## config.mk

```make
export PLATFORM = asap7
export DESIGN_NAME = mc_controller
export DESIGN_NICKNAME = d
export VERILOG_FILES = /design/src/rtl/mc_controller.sv
export SDC_FILE = /design/constraint.sdc
export NUM_CORES = 1
export LEC_CHECK = 0
export BUFFER_PORTS_ARGS = -buffer_cell BUFx2_ASAP7_75t_R
export CORE_MARGIN = 0.5
export CORE_UTILIZATION = 47
export CORNER = TC
export CTS_CLUSTER_DIAMETER = 30
export DETAILED_ROUTE_END_ITERATION = 8
export GPL_TIMING_DRIVEN = 0
export PLACE_DENSITY_LB_ADDON = 0.3
export SYNTH_ARGS = -nofsm -noshare
export SYNTH_HDL_FRONTEND = slang
export SYNTH_SLANG_ARGS = --single-unit
```

## constraint.sdc

```tcl
# times in ps, capacitances in fF
create_clock -name clk -period 280 [get_ports clk]
set_input_delay 28 -clock clk [delete_from_list [all_inputs] [get_ports clk]]
set_output_delay 28 -clock clk [all_outputs]
set_load 10 [all_outputs]
```

## src/rtl/mc_controller.sv

```systemverilog
// Multi-cycle MIPS-subset control FSM: sequences fetch/decode/execute/writeback
// and decodes datapath control signals from the current state.
module mc_controller (
    input  logic       clk,
    input  logic       rst,
    input  logic [5:0] op,
    input  logic [5:0] funct,
    input  logic       zero,
    input  logic       mem_ready,
    output logic       iord,
    output logic       memwrite,
    output logic       irwrite,
    output logic       regdst,
    output logic       memtoreg,
    output logic       regwrite,
    output logic       alusrca,
    output logic [1:0] alusrcb,
    output logic [1:0] pcsrc,
    output logic       pcen,
    output logic [2:0] alucontrol,
    output logic       illegal,
    output logic [3:0] state
);

    localparam int unsigned OP_W    = 6;
    localparam int unsigned ALU_W   = 3;
    localparam int unsigned STATE_W = 4;

    localparam logic [OP_W-1:0] OP_RTYPE = 6'b000000;
    localparam logic [OP_W-1:0] OP_LW    = 6'b100011;
    localparam logic [OP_W-1:0] OP_SW    = 6'b101011;
    localparam logic [OP_W-1:0] OP_BEQ   = 6'b000100;
    localparam logic [OP_W-1:0] OP_ADDI  = 6'b001000;
    localparam logic [OP_W-1:0] OP_J     = 6'b000010;

    localparam logic [OP_W-1:0] FN_ADD = 6'b100000;
    localparam logic [OP_W-1:0] FN_SUB = 6'b100010;
    localparam logic [OP_W-1:0] FN_AND = 6'b100100;
    localparam logic [OP_W-1:0] FN_OR  = 6'b100101;
    localparam logic [OP_W-1:0] FN_SLT = 6'b101010;

    localparam logic [ALU_W-1:0] ALU_ADD = 3'b010;
    localparam logic [ALU_W-1:0] ALU_SUB = 3'b110;
    localparam logic [ALU_W-1:0] ALU_AND = 3'b000;
    localparam logic [ALU_W-1:0] ALU_OR  = 3'b001;
    localparam logic [ALU_W-1:0] ALU_SLT = 3'b111;

    typedef enum logic [STATE_W-1:0] {
        S_FETCH   = 4'd0,
        S_DECODE  = 4'd1,
        S_MEMADR  = 4'd2,
        S_MEMRD   = 4'd3,
        S_MEMWB   = 4'd4,
        S_MEMWR   = 4'd5,
        S_RTYPEEX = 4'd6,
        S_RTYPEWB = 4'd7,
        S_BEQEX   = 4'd8,
        S_ADDIEX  = 4'd9,
        S_ADDIWB  = 4'd10,
        S_JEX     = 4'd11
    } state_t;

    state_t state_q;
    state_t state_d;

    // State register; reset returns to FETCH and aborts any instruction in flight.
    always_ff @(posedge clk) begin
        if (rst) begin
            state_q <= S_FETCH;
        end else begin
            state_q <= state_d;
        end
    end

    // Next-state and control decode; write enables are suppressed while in reset.
    always_comb begin
        state_d    = state_q;
        iord       = 1'b0;
        memwrite   = 1'b0;
        irwrite    = 1'b0;
        regdst     = 1'b0;
        memtoreg   = 1'b0;
        regwrite   = 1'b0;
        alusrca    = 1'b0;
        alusrcb    = 2'b00;
        pcsrc      = 2'b00;
        pcen       = 1'b0;
        alucontrol = ALU_ADD;
        illegal    = 1'b0;

        case (state_q)
            S_FETCH: begin
                alusrcb = 2'b01;
                irwrite = mem_ready;
                pcen    = mem_ready;
                if (mem_ready) begin
                    state_d = S_DECODE;
                end
            end
            S_DECODE: begin
                alusrcb = 2'b11;
                case (op)
                    OP_LW, OP_SW: state_d = S_MEMADR;
                    OP_RTYPE:     state_d = S_RTYPEEX;
                    OP_BEQ:       state_d = S_BEQEX;
                    OP_ADDI:      state_d = S_ADDIEX;
                    OP_J:         state_d = S_JEX;
                    default: begin
                        state_d = S_FETCH;
                        illegal = 1'b1;
                    end
                endcase
            end
            S_MEMADR: begin
                alusrca = 1'b1;
                alusrcb = 2'b10;
                state_d = (op == OP_LW) ? S_MEMRD : S_MEMWR;
            end
            S_MEMRD: begin
                iord = 1'b1;
                if (mem_ready) begin
                    state_d = S_MEMWB;
                end
            end
            S_MEMWB: begin
                memtoreg = 1'b1;
                regwrite = 1'b1;
                state_d  = S_FETCH;
            end
            S_MEMWR: begin
                iord     = 1'b1;
                memwrite = 1'b1;
                if (mem_ready) begin
                    state_d = S_FETCH;
                end
            end
            S_RTYPEEX: begin
                alusrca = 1'b1;
                case (funct)
                    FN_SUB:  alucontrol = ALU_SUB;
                    FN_AND:  alucontrol = ALU_AND;
                    FN_OR:   alucontrol = ALU_OR;
                    FN_SLT:  alucontrol = ALU_SLT;
                    FN_ADD:  alucontrol = ALU_ADD;
                    default: alucontrol = ALU_ADD;
                endcase
                state_d = S_RTYPEWB;
            end
            S_RTYPEWB: begin
                regdst   = 1'b1;
                regwrite = 1'b1;
                state_d  = S_FETCH;
            end
            S_BEQEX: begin
                alusrca    = 1'b1;
                alucontrol = ALU_SUB;
                pcsrc      = 2'b01;
                pcen       = zero;
                state_d    = S_FETCH;
            end
            S_ADDIEX: begin
                alusrca = 1'b1;
                alusrcb = 2'b10;
                state_d = S_ADDIWB;
            end
            S_ADDIWB: begin
                regwrite = 1'b1;
                state_d  = S_FETCH;
            end
            S_JEX: begin
                pcsrc   = 2'b10;
                pcen    = 1'b1;
                state_d = S_FETCH;
            end
            default: begin
                state_d = S_FETCH;
            end
        endcase

        if (rst) begin
            memwrite = 1'b0;
            irwrite  = 1'b0;
            regwrite = 1'b0;
            pcen     = 1'b0;
            illegal  = 1'b0;
        end
    end

    // Debug view of the current state code.
    assign state = STATE_W'(state_q);

endmodule
```

==> run metrics, run 1 <==
die outline area 30.25 µm²; kind of start point of the critical path flop; number of max-capacitance violations reported 0; unique cell type count in the Yosys netlist 26; routability-driven placement congestion ratio 0.4841; upper clock frequency limit 3661 MHz; buffer depth of the longest clock path 2; count of yosys warnings during synthesis 1; hold slack final 23.94 ps; sequential cell area in the final layout 1.166 µm²; PortBufs 35; final WL 222 µm; number of buffers inserted for hold repair after clock tree synthesis 0; synth top area cells DFFHQNx1 12%, AO21x1 8.3%, AND3x1 7.4%, OR3x1 7.4%, AND2x2 6.4%; number of top-level design ports 36; footprint of the multi-input gates 7.100 µm²; total vias in the final route 1028; worst-case headroom to the max-slew limit 0.8227; Post-Synthesis Cells 96; clock-pin slew of the registers on the worst-case setup and hold paths 10 ps; number of inserted filler cells in the final layout 125; transition time at the pin with the least slew margin 56.73 ps; number of max-slew violations in the final report 0; logic depth of the worst register-to-register path 7; number of nets in the layout 157; number of flip-flops and latches in the synthesized netlist 4; cell type with the largest total area after synthesis DFFHQNx1; drt drc 0; routed length per placed instance 1.298 µm; final total negative setup slack 0 ps; startpoint-to-endpoint class of the critical path flop to primary output; clock tree from TritonCTS built; Avg Vias per Cell 6.012; fraction of final layout cells with drive strength greater than 1 0.5324; origin of the worst min-delay path rst; largest net degree at the start of global routing 11; level count of the clock H-tree 1; status complete, no violations; area of the mapped netlist 9.521 µm²; area of the core 19.13 µm²; unrepaired setup endpoints after global routing false; routed length on M2 78 µm; Antenna Cells 0; worst r2r dst state[1]; Pre-antenna DRT Iters 3; CP Data Required Time 252 ps; total of endpoints with negative setup slack in the final report 0; fin crit period 273.1 ps; end of the worst hold path state[2]; number of CTS-inserted buffers 3; biggest fanout along the worst timing path 10; endpoint type of the worst setup path primary output; VDD IR max 3.502 mV; Die Ht 5.500 µm; post-detailed-route count of antenna-violating nets 0; portion of synthesized cell area occupied by the leading cell type 0.1225; root buffer cell BUFx2; overall power 0.1031 mW; startpoint of the worst register-to-register path state[0]; post-synthesis average cell area 0.09918 µm²; type of the most critical hold path input port to flop; sum of M4 wire segment lengths after detailed routing 19 µm; Initial Util 0.4977; Final period util 0.9754; FP Rows 16; M3 wire length 109 µm; sequential element share of the synthesized area 0.1225; die span in x 5.500 µm; nets in the synthesized netlist 112; vias in the first global route 964; hold violation count in the final report 0; arrival time reported for the critical path endpoint 245 ps; power density cells 7465 nW/µm²; leakage power summed over all cells 14.11 nW; clock network latency to the later pin of the worst-skew pair 34 ps; worst hold path stage count 3; grt total ovfl 0; violation count after the first detailed-route iteration 18; sinks on the clock net 4; max FFs per register 4; register-to-register setup slack 44 ps; half-perimeter wire length after detailed placement 179.6 µm; GRT Overall Usage 0.09526; wire length of the first global-routing pass 369 µm; worst clock skew on the final layout 1.105 ps; area added between synthesis and finish 45.02%
## placed cells by master, fill, tap and decap left out
cell | Yosys | layout
BUFx3 | 2 | 8
OR2x2 | 3 | 3
NOR2x1 | 6 | 6
NAND2x1 | 4 | 4
AO33x2 | 1 | 1
DFFHQNx1 | 4 | 4
AO221x1 | 1 | 1
INVx2 | 3 | 3
INVx3 | 1 | 1
XNOR2x2 | 3 | 3
AND4x1 | 3 | 3
BUFx2 | 3 | 38
BUFx6f | 1 | 2
AOI21x1 | 1 | 1
AND2x2 | 7 | 7
OA211x2 | 3 | 3
AO32x1 | 2 | 2
OA21x2 | 2 | 2
OR4x1 | 5 | 5
BUFx4f | 0 | 1
AO21x1 | 9 | 8
AO21x2 | 0 | 1
NAND3x1 | 2 | 2
OR3x1 | 8 | 8
AND5x1 | 2 | 2
INVx1 | 11 | 11
AND3x2 | 1 | 1
AND3x1 | 8 | 8
## timing repair
item	4_1_cts	5_1_grt
setup buffers	3	2
pin swaps	0	4
setup endpoints to repair	2	2
gates resized for setup	2	4
## how the worst max path moves through the flow
stage	startpoint	end	depth (start not counted)
floorplan	state[3]	alucontrol[2]	4
global placement	state[0]	alucontrol[1]	6
detailed placement	state[0]	alucontrol[1]	6
CTS	state[2]	regwrite	6
global route	state[0]	alucontrol[1]	6
finish	state[1]	regwrite	6
## cell families (layout without fill, tap and decap cells)
group	count (synthesis)	after routing	synth area share
AOI/OAI and AO/OA	19	19	0.2083
buffers and inverters	21	64	0.1332
xor gates and xnor gates	3	3	0.05054
DFF	4	4	0.1225
and+or+nand+nor	49	49	0.4855
## through the flow
stage	instances	area (µm²)	setup slack [ps]	util
6_report	171	13.81	6.885	0.7218
5_1_grt	171	13.81	0.5579	0.7218
4_1_cts	169	13.53	4.914	0.7073
3_5_place_dp	163	13.02	20.46	0.6806
3_3_place_gp	163	13.02	23.36	0.6806
2_1_floorplan	96	9.535	0.3220	-
## where the power goes
part           internal (mW)  switching (mW)  leakage (nW)
clock network         0.0108         0.00650         0.205
logic                 0.0259          0.0400          13.0
registers             0.0191        0.000769         0.891
total                 0.0558          0.0473          14.1
## Yosys cell counts, drive strengths merged
cell    instances
XNOR2           3
AND4            3
AOI21           1
AO33            1
NOR2            6
OA211           3
OA21            2
AND2            7
OR2             3
AO221           1
NAND3           2
AO21            9
INV            15
OR4             5
DFFHQN          4
BUF             6
AND3            9
AO32            2
OR3             8
NAND2           4
AND5            2
## final cells by class
cell class	count	area share
buffer	6	0.04224
clock buffer	3	0.01584
multi-input combinational	71	0.5143
sequential	4	0.08448
tap	32	0.06758
timing repair buffer	40	0.2228
inverter	15	0.05280
## metal layers
metal / share of wire / GRT usage
M7: 0 / 0
M6: 0 / 0
M5: 0.063 / 0.05023
M4: 0.086 / 0.01178
M3: 0.49 / 0.1964
M2: 0.35 / 0.2062
## critical path: stages, from the launching register on
cell	delay, ps
DFFHQNx1	48
BUFx3	27
BUFx4f	28
AND2x2	25
AND3x2	30
OA21x2	22
BUFx3	29
(Power assumes the default switching activity.)
==> run 2, diff against run 1 <==
MAX_ROUTING_LAYER = M5   (was default)
==> run 2 against run 1 <==
Utilization stayed put; count of clock-buffer cells in the layout stayed put; fmax about the same; clock power barely moved; worst setup slack improved by 0.078 ps; die area stayed put; sequential power barely moved; critical path type unchanged; critical endpoint unchanged; largest power group unchanged.
==> run metrics, run 2 (same netlist as run 1, synthesis figures left out) <==
routed length per placed instance 1.310 µm (+0.90%); most frequent cells in the layout 38 x BUFx2, 11 x INVx1; FP Rows 16 (unchanged); buffer depth of the longest clock path 2 (unchanged); post-detailed-route count of antenna-violating nets 0 (unchanged); area of the core 19.13 µm² (unchanged); register-to-register setup slack 44 ps (about the same); unrepaired setup endpoints after global routing false; upper clock frequency limit 3663 MHz (about the same); drt drc 0 (unchanged); transition time at the pin with the least slew margin 58.92 ps (+2.193 ps); Antenna Cells 0 (unchanged); type of the most critical hold path input port to flop; clock tree from TritonCTS built; Pre-antenna DRT Iters 2 (-1); sequential cell area in the final layout 1.166 µm² (unchanged); footprint of the multi-input gates 7.100 µm² (unchanged); logic depth of the worst register-to-register path 7 (unchanged); most frequent standard cell in the layout excluding fill and tap cells BUFx2; worst clock skew on the final layout 1.292 ps (+0.1870 ps); total of endpoints with negative setup slack in the final report 0 (unchanged); half-perimeter wire length after detailed placement 179.6 µm (unchanged); fin crit period 273.0 ps (-0.07841 ps); Initial Util 0.4977 (unchanged); number of max-capacitance violations reported 0 (unchanged); clock-pin slew of the registers on the worst-case setup and hold paths 10 ps (about the same); GRT Overall Usage 0.1239 (+0.02864); number of top-level design ports 36 (unchanged); hold violation count in the final report 0 (unchanged); Final period util 0.9751 (about the same); endpoint type of the worst setup path primary output; startpoint of the worst register-to-register path state[0]; number of CTS-inserted buffers 3 (unchanged); sinks on the clock net 4 (unchanged); sum of M4 wire segment lengths after detailed routing 19 µm (unchanged); wire length of the first global-routing pass 369 µm (unchanged); area added between synthesis and finish 45.02% (unchanged); number of nets in the layout 157 (unchanged); Critical path destination regwrite; level count of the clock H-tree 1 (unchanged); final WL 224 µm (+0.90%); number of inserted filler cells in the final layout 125 (unchanged); fraction of final layout cells with drive strength greater than 1 0.5324 (unchanged); number of buffers inserted for hold repair after clock tree synthesis 0 (unchanged); VDD IR max 3.510 mV (+0.23%); overall power 0.1032 mW (+0.14%); total vias in the final route 1034 (+0.58%); final total negative setup slack 0 ps (unchanged); status complete, no violations; clock network latency to the later pin of the worst-skew pair 34 ps (about the same); vias in the first global route 964 (unchanged); CP Data Required Time 252 ps (about the same); largest net degree at the start of global routing 11 (unchanged); leakage power summed over all cells 14.11 nW (unchanged); routability-driven placement congestion ratio 0.5344 (+10%); startpoint-to-endpoint class of the critical path flop to primary output; root buffer cell BUFx2; PortBufs 35 (unchanged); kind of start point of the critical path flop; Die Ht 5.500 µm (unchanged); critical path launch point state[1]; routed length on M2 80 µm (+2.6%); Avg Vias per Cell 6.047 (+0.58%); worst-case headroom to the max-slew limit 0.8159 (-0.006853); max FFs per register 4 (unchanged); violation count after the first detailed-route iteration 15 (-3); die span in x 5.500 µm (unchanged); biggest fanout along the worst timing path 10 (unchanged); die outline area 30.25 µm² (unchanged); number of max-slew violations in the final report 0 (unchanged); arrival time reported for the critical path endpoint 245 ps (about the same); grt total ovfl 0 (unchanged); M3 wire length 106 µm (-2.8%); power density cells 7475 nW/µm² (+0.14%); worst r2r dst state[1]
==> run 2: worst min path at each step <==
stage,start,endpoint,depth (start not counted)
detailed placement,rst,state[2],3
global placement,rst,state[2],3
floorplan,rst,state[2],2
finish,rst,state[2],3
global route,rst,state[2],3
CTS,rst,state[2],3
==> run 2: final cells by class <==
type | instances | share of cell area
Sequential cell | 4 | 0.08448
Multi-Input combinational cell | 71 | 0.5143
Buffer | 6 | 0.04224
Clock buffer | 3 | 0.01584
Timing Repair Buffer | 40 | 0.2228
Inverter | 15 | 0.05280
Tap cell | 32 | 0.06758
==> run 2: routing by layer <==
metal / share of wire / vias up / track usage
M7: 0 / - / -
M4: 0.085 / 24 / 0.01031
M2: 0.36 / 506 / 0.2076
M5: 0.076 / 0 / 0.05632
M3: 0.47 / 79 / 0.1918
M1: - / 425 / -
M6: 0 / 0 / -
==> run 2: where the power goes <==
group / internal, mW / switching (mW) / total [mW]
logic: 0.0259 / 0.0399 / 0.0659
clock network: 0.0108 / 0.00675 / 0.0175
registers: 0.0191 / 0.000760 / 0.0198
==> run 2: what timing repair did <==
| action | 4_1_cts | 5_1_grt |
|---|---|---|
| resized for setup | 2 | 4 |
| pin swaps | 0 | 4 |
| setup buffers | 3 | 2 |
| endpoints found under the setup margin | 2 | 2 |
==> run 2: stage by stage <==
step	hold slack (ps)	worst slack, ps	util	area [µm²]	std cells
after global placement	59.23	23.32	0.6806	13.02	163
after global routing	23.54	0.5579	0.7218	13.81	171
after CTS	23.49	4.830	0.7073	13.53	169
final	23.59	6.963	0.7218	13.81	171
after floorplan	40.66	0.3220	-	9.535	96
after detailed placement	60.16	20.42	0.6806	13.02	163
==> run 2: critical path, stage by stage (launching register included) <==
cell      delay, ps
DFFHQNx1         48
BUFx3            27
BUFx4f           28
AND2x2           25
AND3x2           30
OA21x2           22
BUFx3            29
==> run 3, diff against run 2 <==
CELL_PAD_IN_SITES_DETAIL_PLACEMENT = 1   (was default)
CELL_PAD_IN_SITES_GLOBAL_PLACEMENT = 2   (was default)
CORE_ASPECT_RATIO = 0.5   (was default)
CORE_UTILIZATION = 25   (was 47)
==> run 3 against run 2 <==
Cell count fell by 1.8%; hold slack better by 0.56 ps; clock power shrank 3%; register-to-register slack improved by 15 ps; largest power group unchanged.
==> run metrics, run 3 (same netlist as run 1, synthesis figures left out) <==
Antenna Cells 0 (unchanged); max FFs per register 4 (unchanged); half-perimeter wire length after detailed placement 202.6 µm (+13%); Initial Util 0.2551 (-0.2426); startpoint-to-endpoint class of the critical path flop to primary output; number of placed instances, taps included 163 (unchanged); total of endpoints with negative setup slack in the final report 0 (unchanged); number of top-level design ports 36 (unchanged); arrival time reported for the critical path endpoint 247 ps (+2 ps); upper clock frequency limit 3635 MHz (-0.75%); vias in the first global route 953 (-1.1%); VDD IR max 1.525 mV (-57%); number of max-slew violations in the final report 0 (unchanged); level count of the clock H-tree 1 (unchanged); routed length per placed instance 1.482 µm (+13%); fraction of final layout cells with drive strength greater than 1 0.5221 (-0.01032); post-detailed-route count of antenna-violating nets 0 (unchanged); origin of the worst min-delay path rst; clock tree from TritonCTS built; FP Rows 16 (unchanged); worst clock skew on the final layout 1.025 ps (-0.2671 ps); status complete, no violations; die span in x 9.727 µm (+77%); worst-case headroom to the max-slew limit 0.8045 (-0.01136); routed length on M2 114 µm (+43%); worst setup timing slack at the placement stage 16.26 ps (-4.159 ps); number of CTS-inserted buffers 3 (unchanged); grt total ovfl 0 (unchanged); drt drc 0 (unchanged); CP Data Required Time 252 ps (about the same); clock-pin slew of the registers on the worst-case setup and hold paths 9 ps (about the same); violation count after the first detailed-route iteration 2 (-13); sinks on the clock net 4 (unchanged); sum of M4 wire segment lengths after detailed routing 18 µm (-5.3%); fin crit period 275.1 ps (+2.077 ps); hold violation count in the final report 0 (unchanged); most frequent standard cell in the layout excluding fill and tap cells BUFx2; M3 wire length 106 µm (unchanged); unrepaired setup endpoints after global routing true; transition time at the pin with the least slew margin 62.56 ps (+3.637 ps); Avg Vias per Cell 6.065 (+0.31%); register-to-register setup slack 59 ps (+15 ps); Pre-antenna DRT Iters 2 (unchanged); biggest fanout along the worst timing path 10 (unchanged); Final period util 0.9825 (+0.007418); die outline area 52.18 µm² (+72%); endpoint type of the worst setup path primary output; routability-driven placement congestion ratio 0.5228 (-2.2%); end of the worst hold path state[2]; final WL 249 µm (+11%); number of nets in the layout 154 (-1.9%); number of non-filler instances in the completed layout 168 (-1.8%); largest net degree at the start of global routing 11 (unchanged); number of buffers inserted for hold repair after clock tree synthesis 0 (unchanged); area of the core 37.32 µm² (+95%); startpoint of the worst register-to-register path state[3]; Cell Area, Placed 13.02 µm² (unchanged); most frequent cells in the layout 37 x BUFx2, 11 x INVx1, 8 x AND3x1, 8 x OR3x1, 8 x AO21x1; kind of start point of the critical path flop; leakage power summed over all cells 13.66 nW (-3.1%); area added between synthesis and finish 42.11%; total vias in the final route 1019 (-1.5%); overall power 0.1008 mW (-2.3%); type of the most critical hold path input port to flop; GRT Overall Usage 0.07916 (-0.04474); logic depth of the worst register-to-register path 6 (-1); clock network latency to the later pin of the worst-skew pair 34 ps (about the same); Final Worst Setup Slack 4.886 ps (-2.077 ps); buffer depth of the longest clock path 2 (unchanged); Die Ht 5.364 µm (-2.5%); root buffer cell BUFx2; wire length of the first global-routing pass 412 µm (+12%); number of max-capacitance violations reported 0 (unchanged); worst hold path stage count 3 (unchanged); post-route design area 13.53 µm² (-2.0%); worst r2r dst state[1]; PortBufs 35 (unchanged); power density cells 7451 nW/µm² (-0.32%)
==> run 3: cell types whose count changed in the layout (fill, tap and decap cells not counted) <==
cell / delta
BUFx3: -1
BUFx4f: -1
BUFx2: -1
==> run 3: how the worst max path moves through the flow <==
stage | startpoint | end | slack (ps) | cells after the start
after floorplan | state[3] | alucontrol[2] | 0.3 | 4
after global placement | state[0] | alucontrol[1] | 17 | 6
after detailed placement | state[0] | alucontrol[1] | 16 | 6
after CTS | state[1] | alucontrol[1] | 2 | 6
after global routing | state[1] | alucontrol[1] | -3 | 6
final | state[1] | regwrite | 5 | 6
==> run 3: power breakdown <==
| part | leakage, nW | internal [mW] | switching, mW | total [mW] |
|---|---|---|---|---|
| registers | 0.891 | 0.0191 | 0.000693 | 0.0198 |
| clock network | 0.205 | 0.0107 | 0.00618 | 0.0169 |
| logic | 12.6 | 0.0245 | 0.0396 | 0.0641 |
| total | 13.7 | 0.0543 | 0.0465 | 0.101 |
==> run 3: cell type report <==
cell class	instances	area, µm²
fill	264	23.79
timing repair buffer	37	2.829
tap	32	0.9331
inverter	15	0.7290
multi-input combinational	71	7.100
clock buffer	3	0.2187
buffer	6	0.5540
sequential	4	1.166
==> run 3: critical path: stages, from the launching register on <==
cell and delay [ps]:
DFFHQNx1 48, BUFx3 26, BUFx3 30, AND2x2 26, AND3x2 30, OA21x2 22, BUFx3 29
==> run 3: through the flow <==
step / setup TNS [ps] / hold slack [ps] / util
5_1_grt: -5.686 / 25.03 / 0.3625
3_3_place_gp: 0 / 60.07 / 0.3488
6_report: 0 / 24.15 / 0.3625
4_1_cts: 0 / 24.39 / 0.3602
3_5_place_dp: 0 / 61.27 / 0.3488
2_1_floorplan: 0 / 40.66 / -
==> run 3: repair_timing <==
item	4_1_cts	5_1_grt
gates resized for setup	2	4
setup endpoints to repair	2	3
setup buffers	2	0
pin swaps	0	2
==> run 3: per-layer routing <==
layer | vias up | global-route usage | part of all wire
M1 | 419 | - | -
M2 | 523 | 0.1486 | 0.46
M3 | 58 | 0.1073 | 0.43
M4 | 19 | 0.01686 | 0.072
M5 | 0 | 0.02371 | 0.040
M6 | 0 | - | 0
M7 | - | - | 0
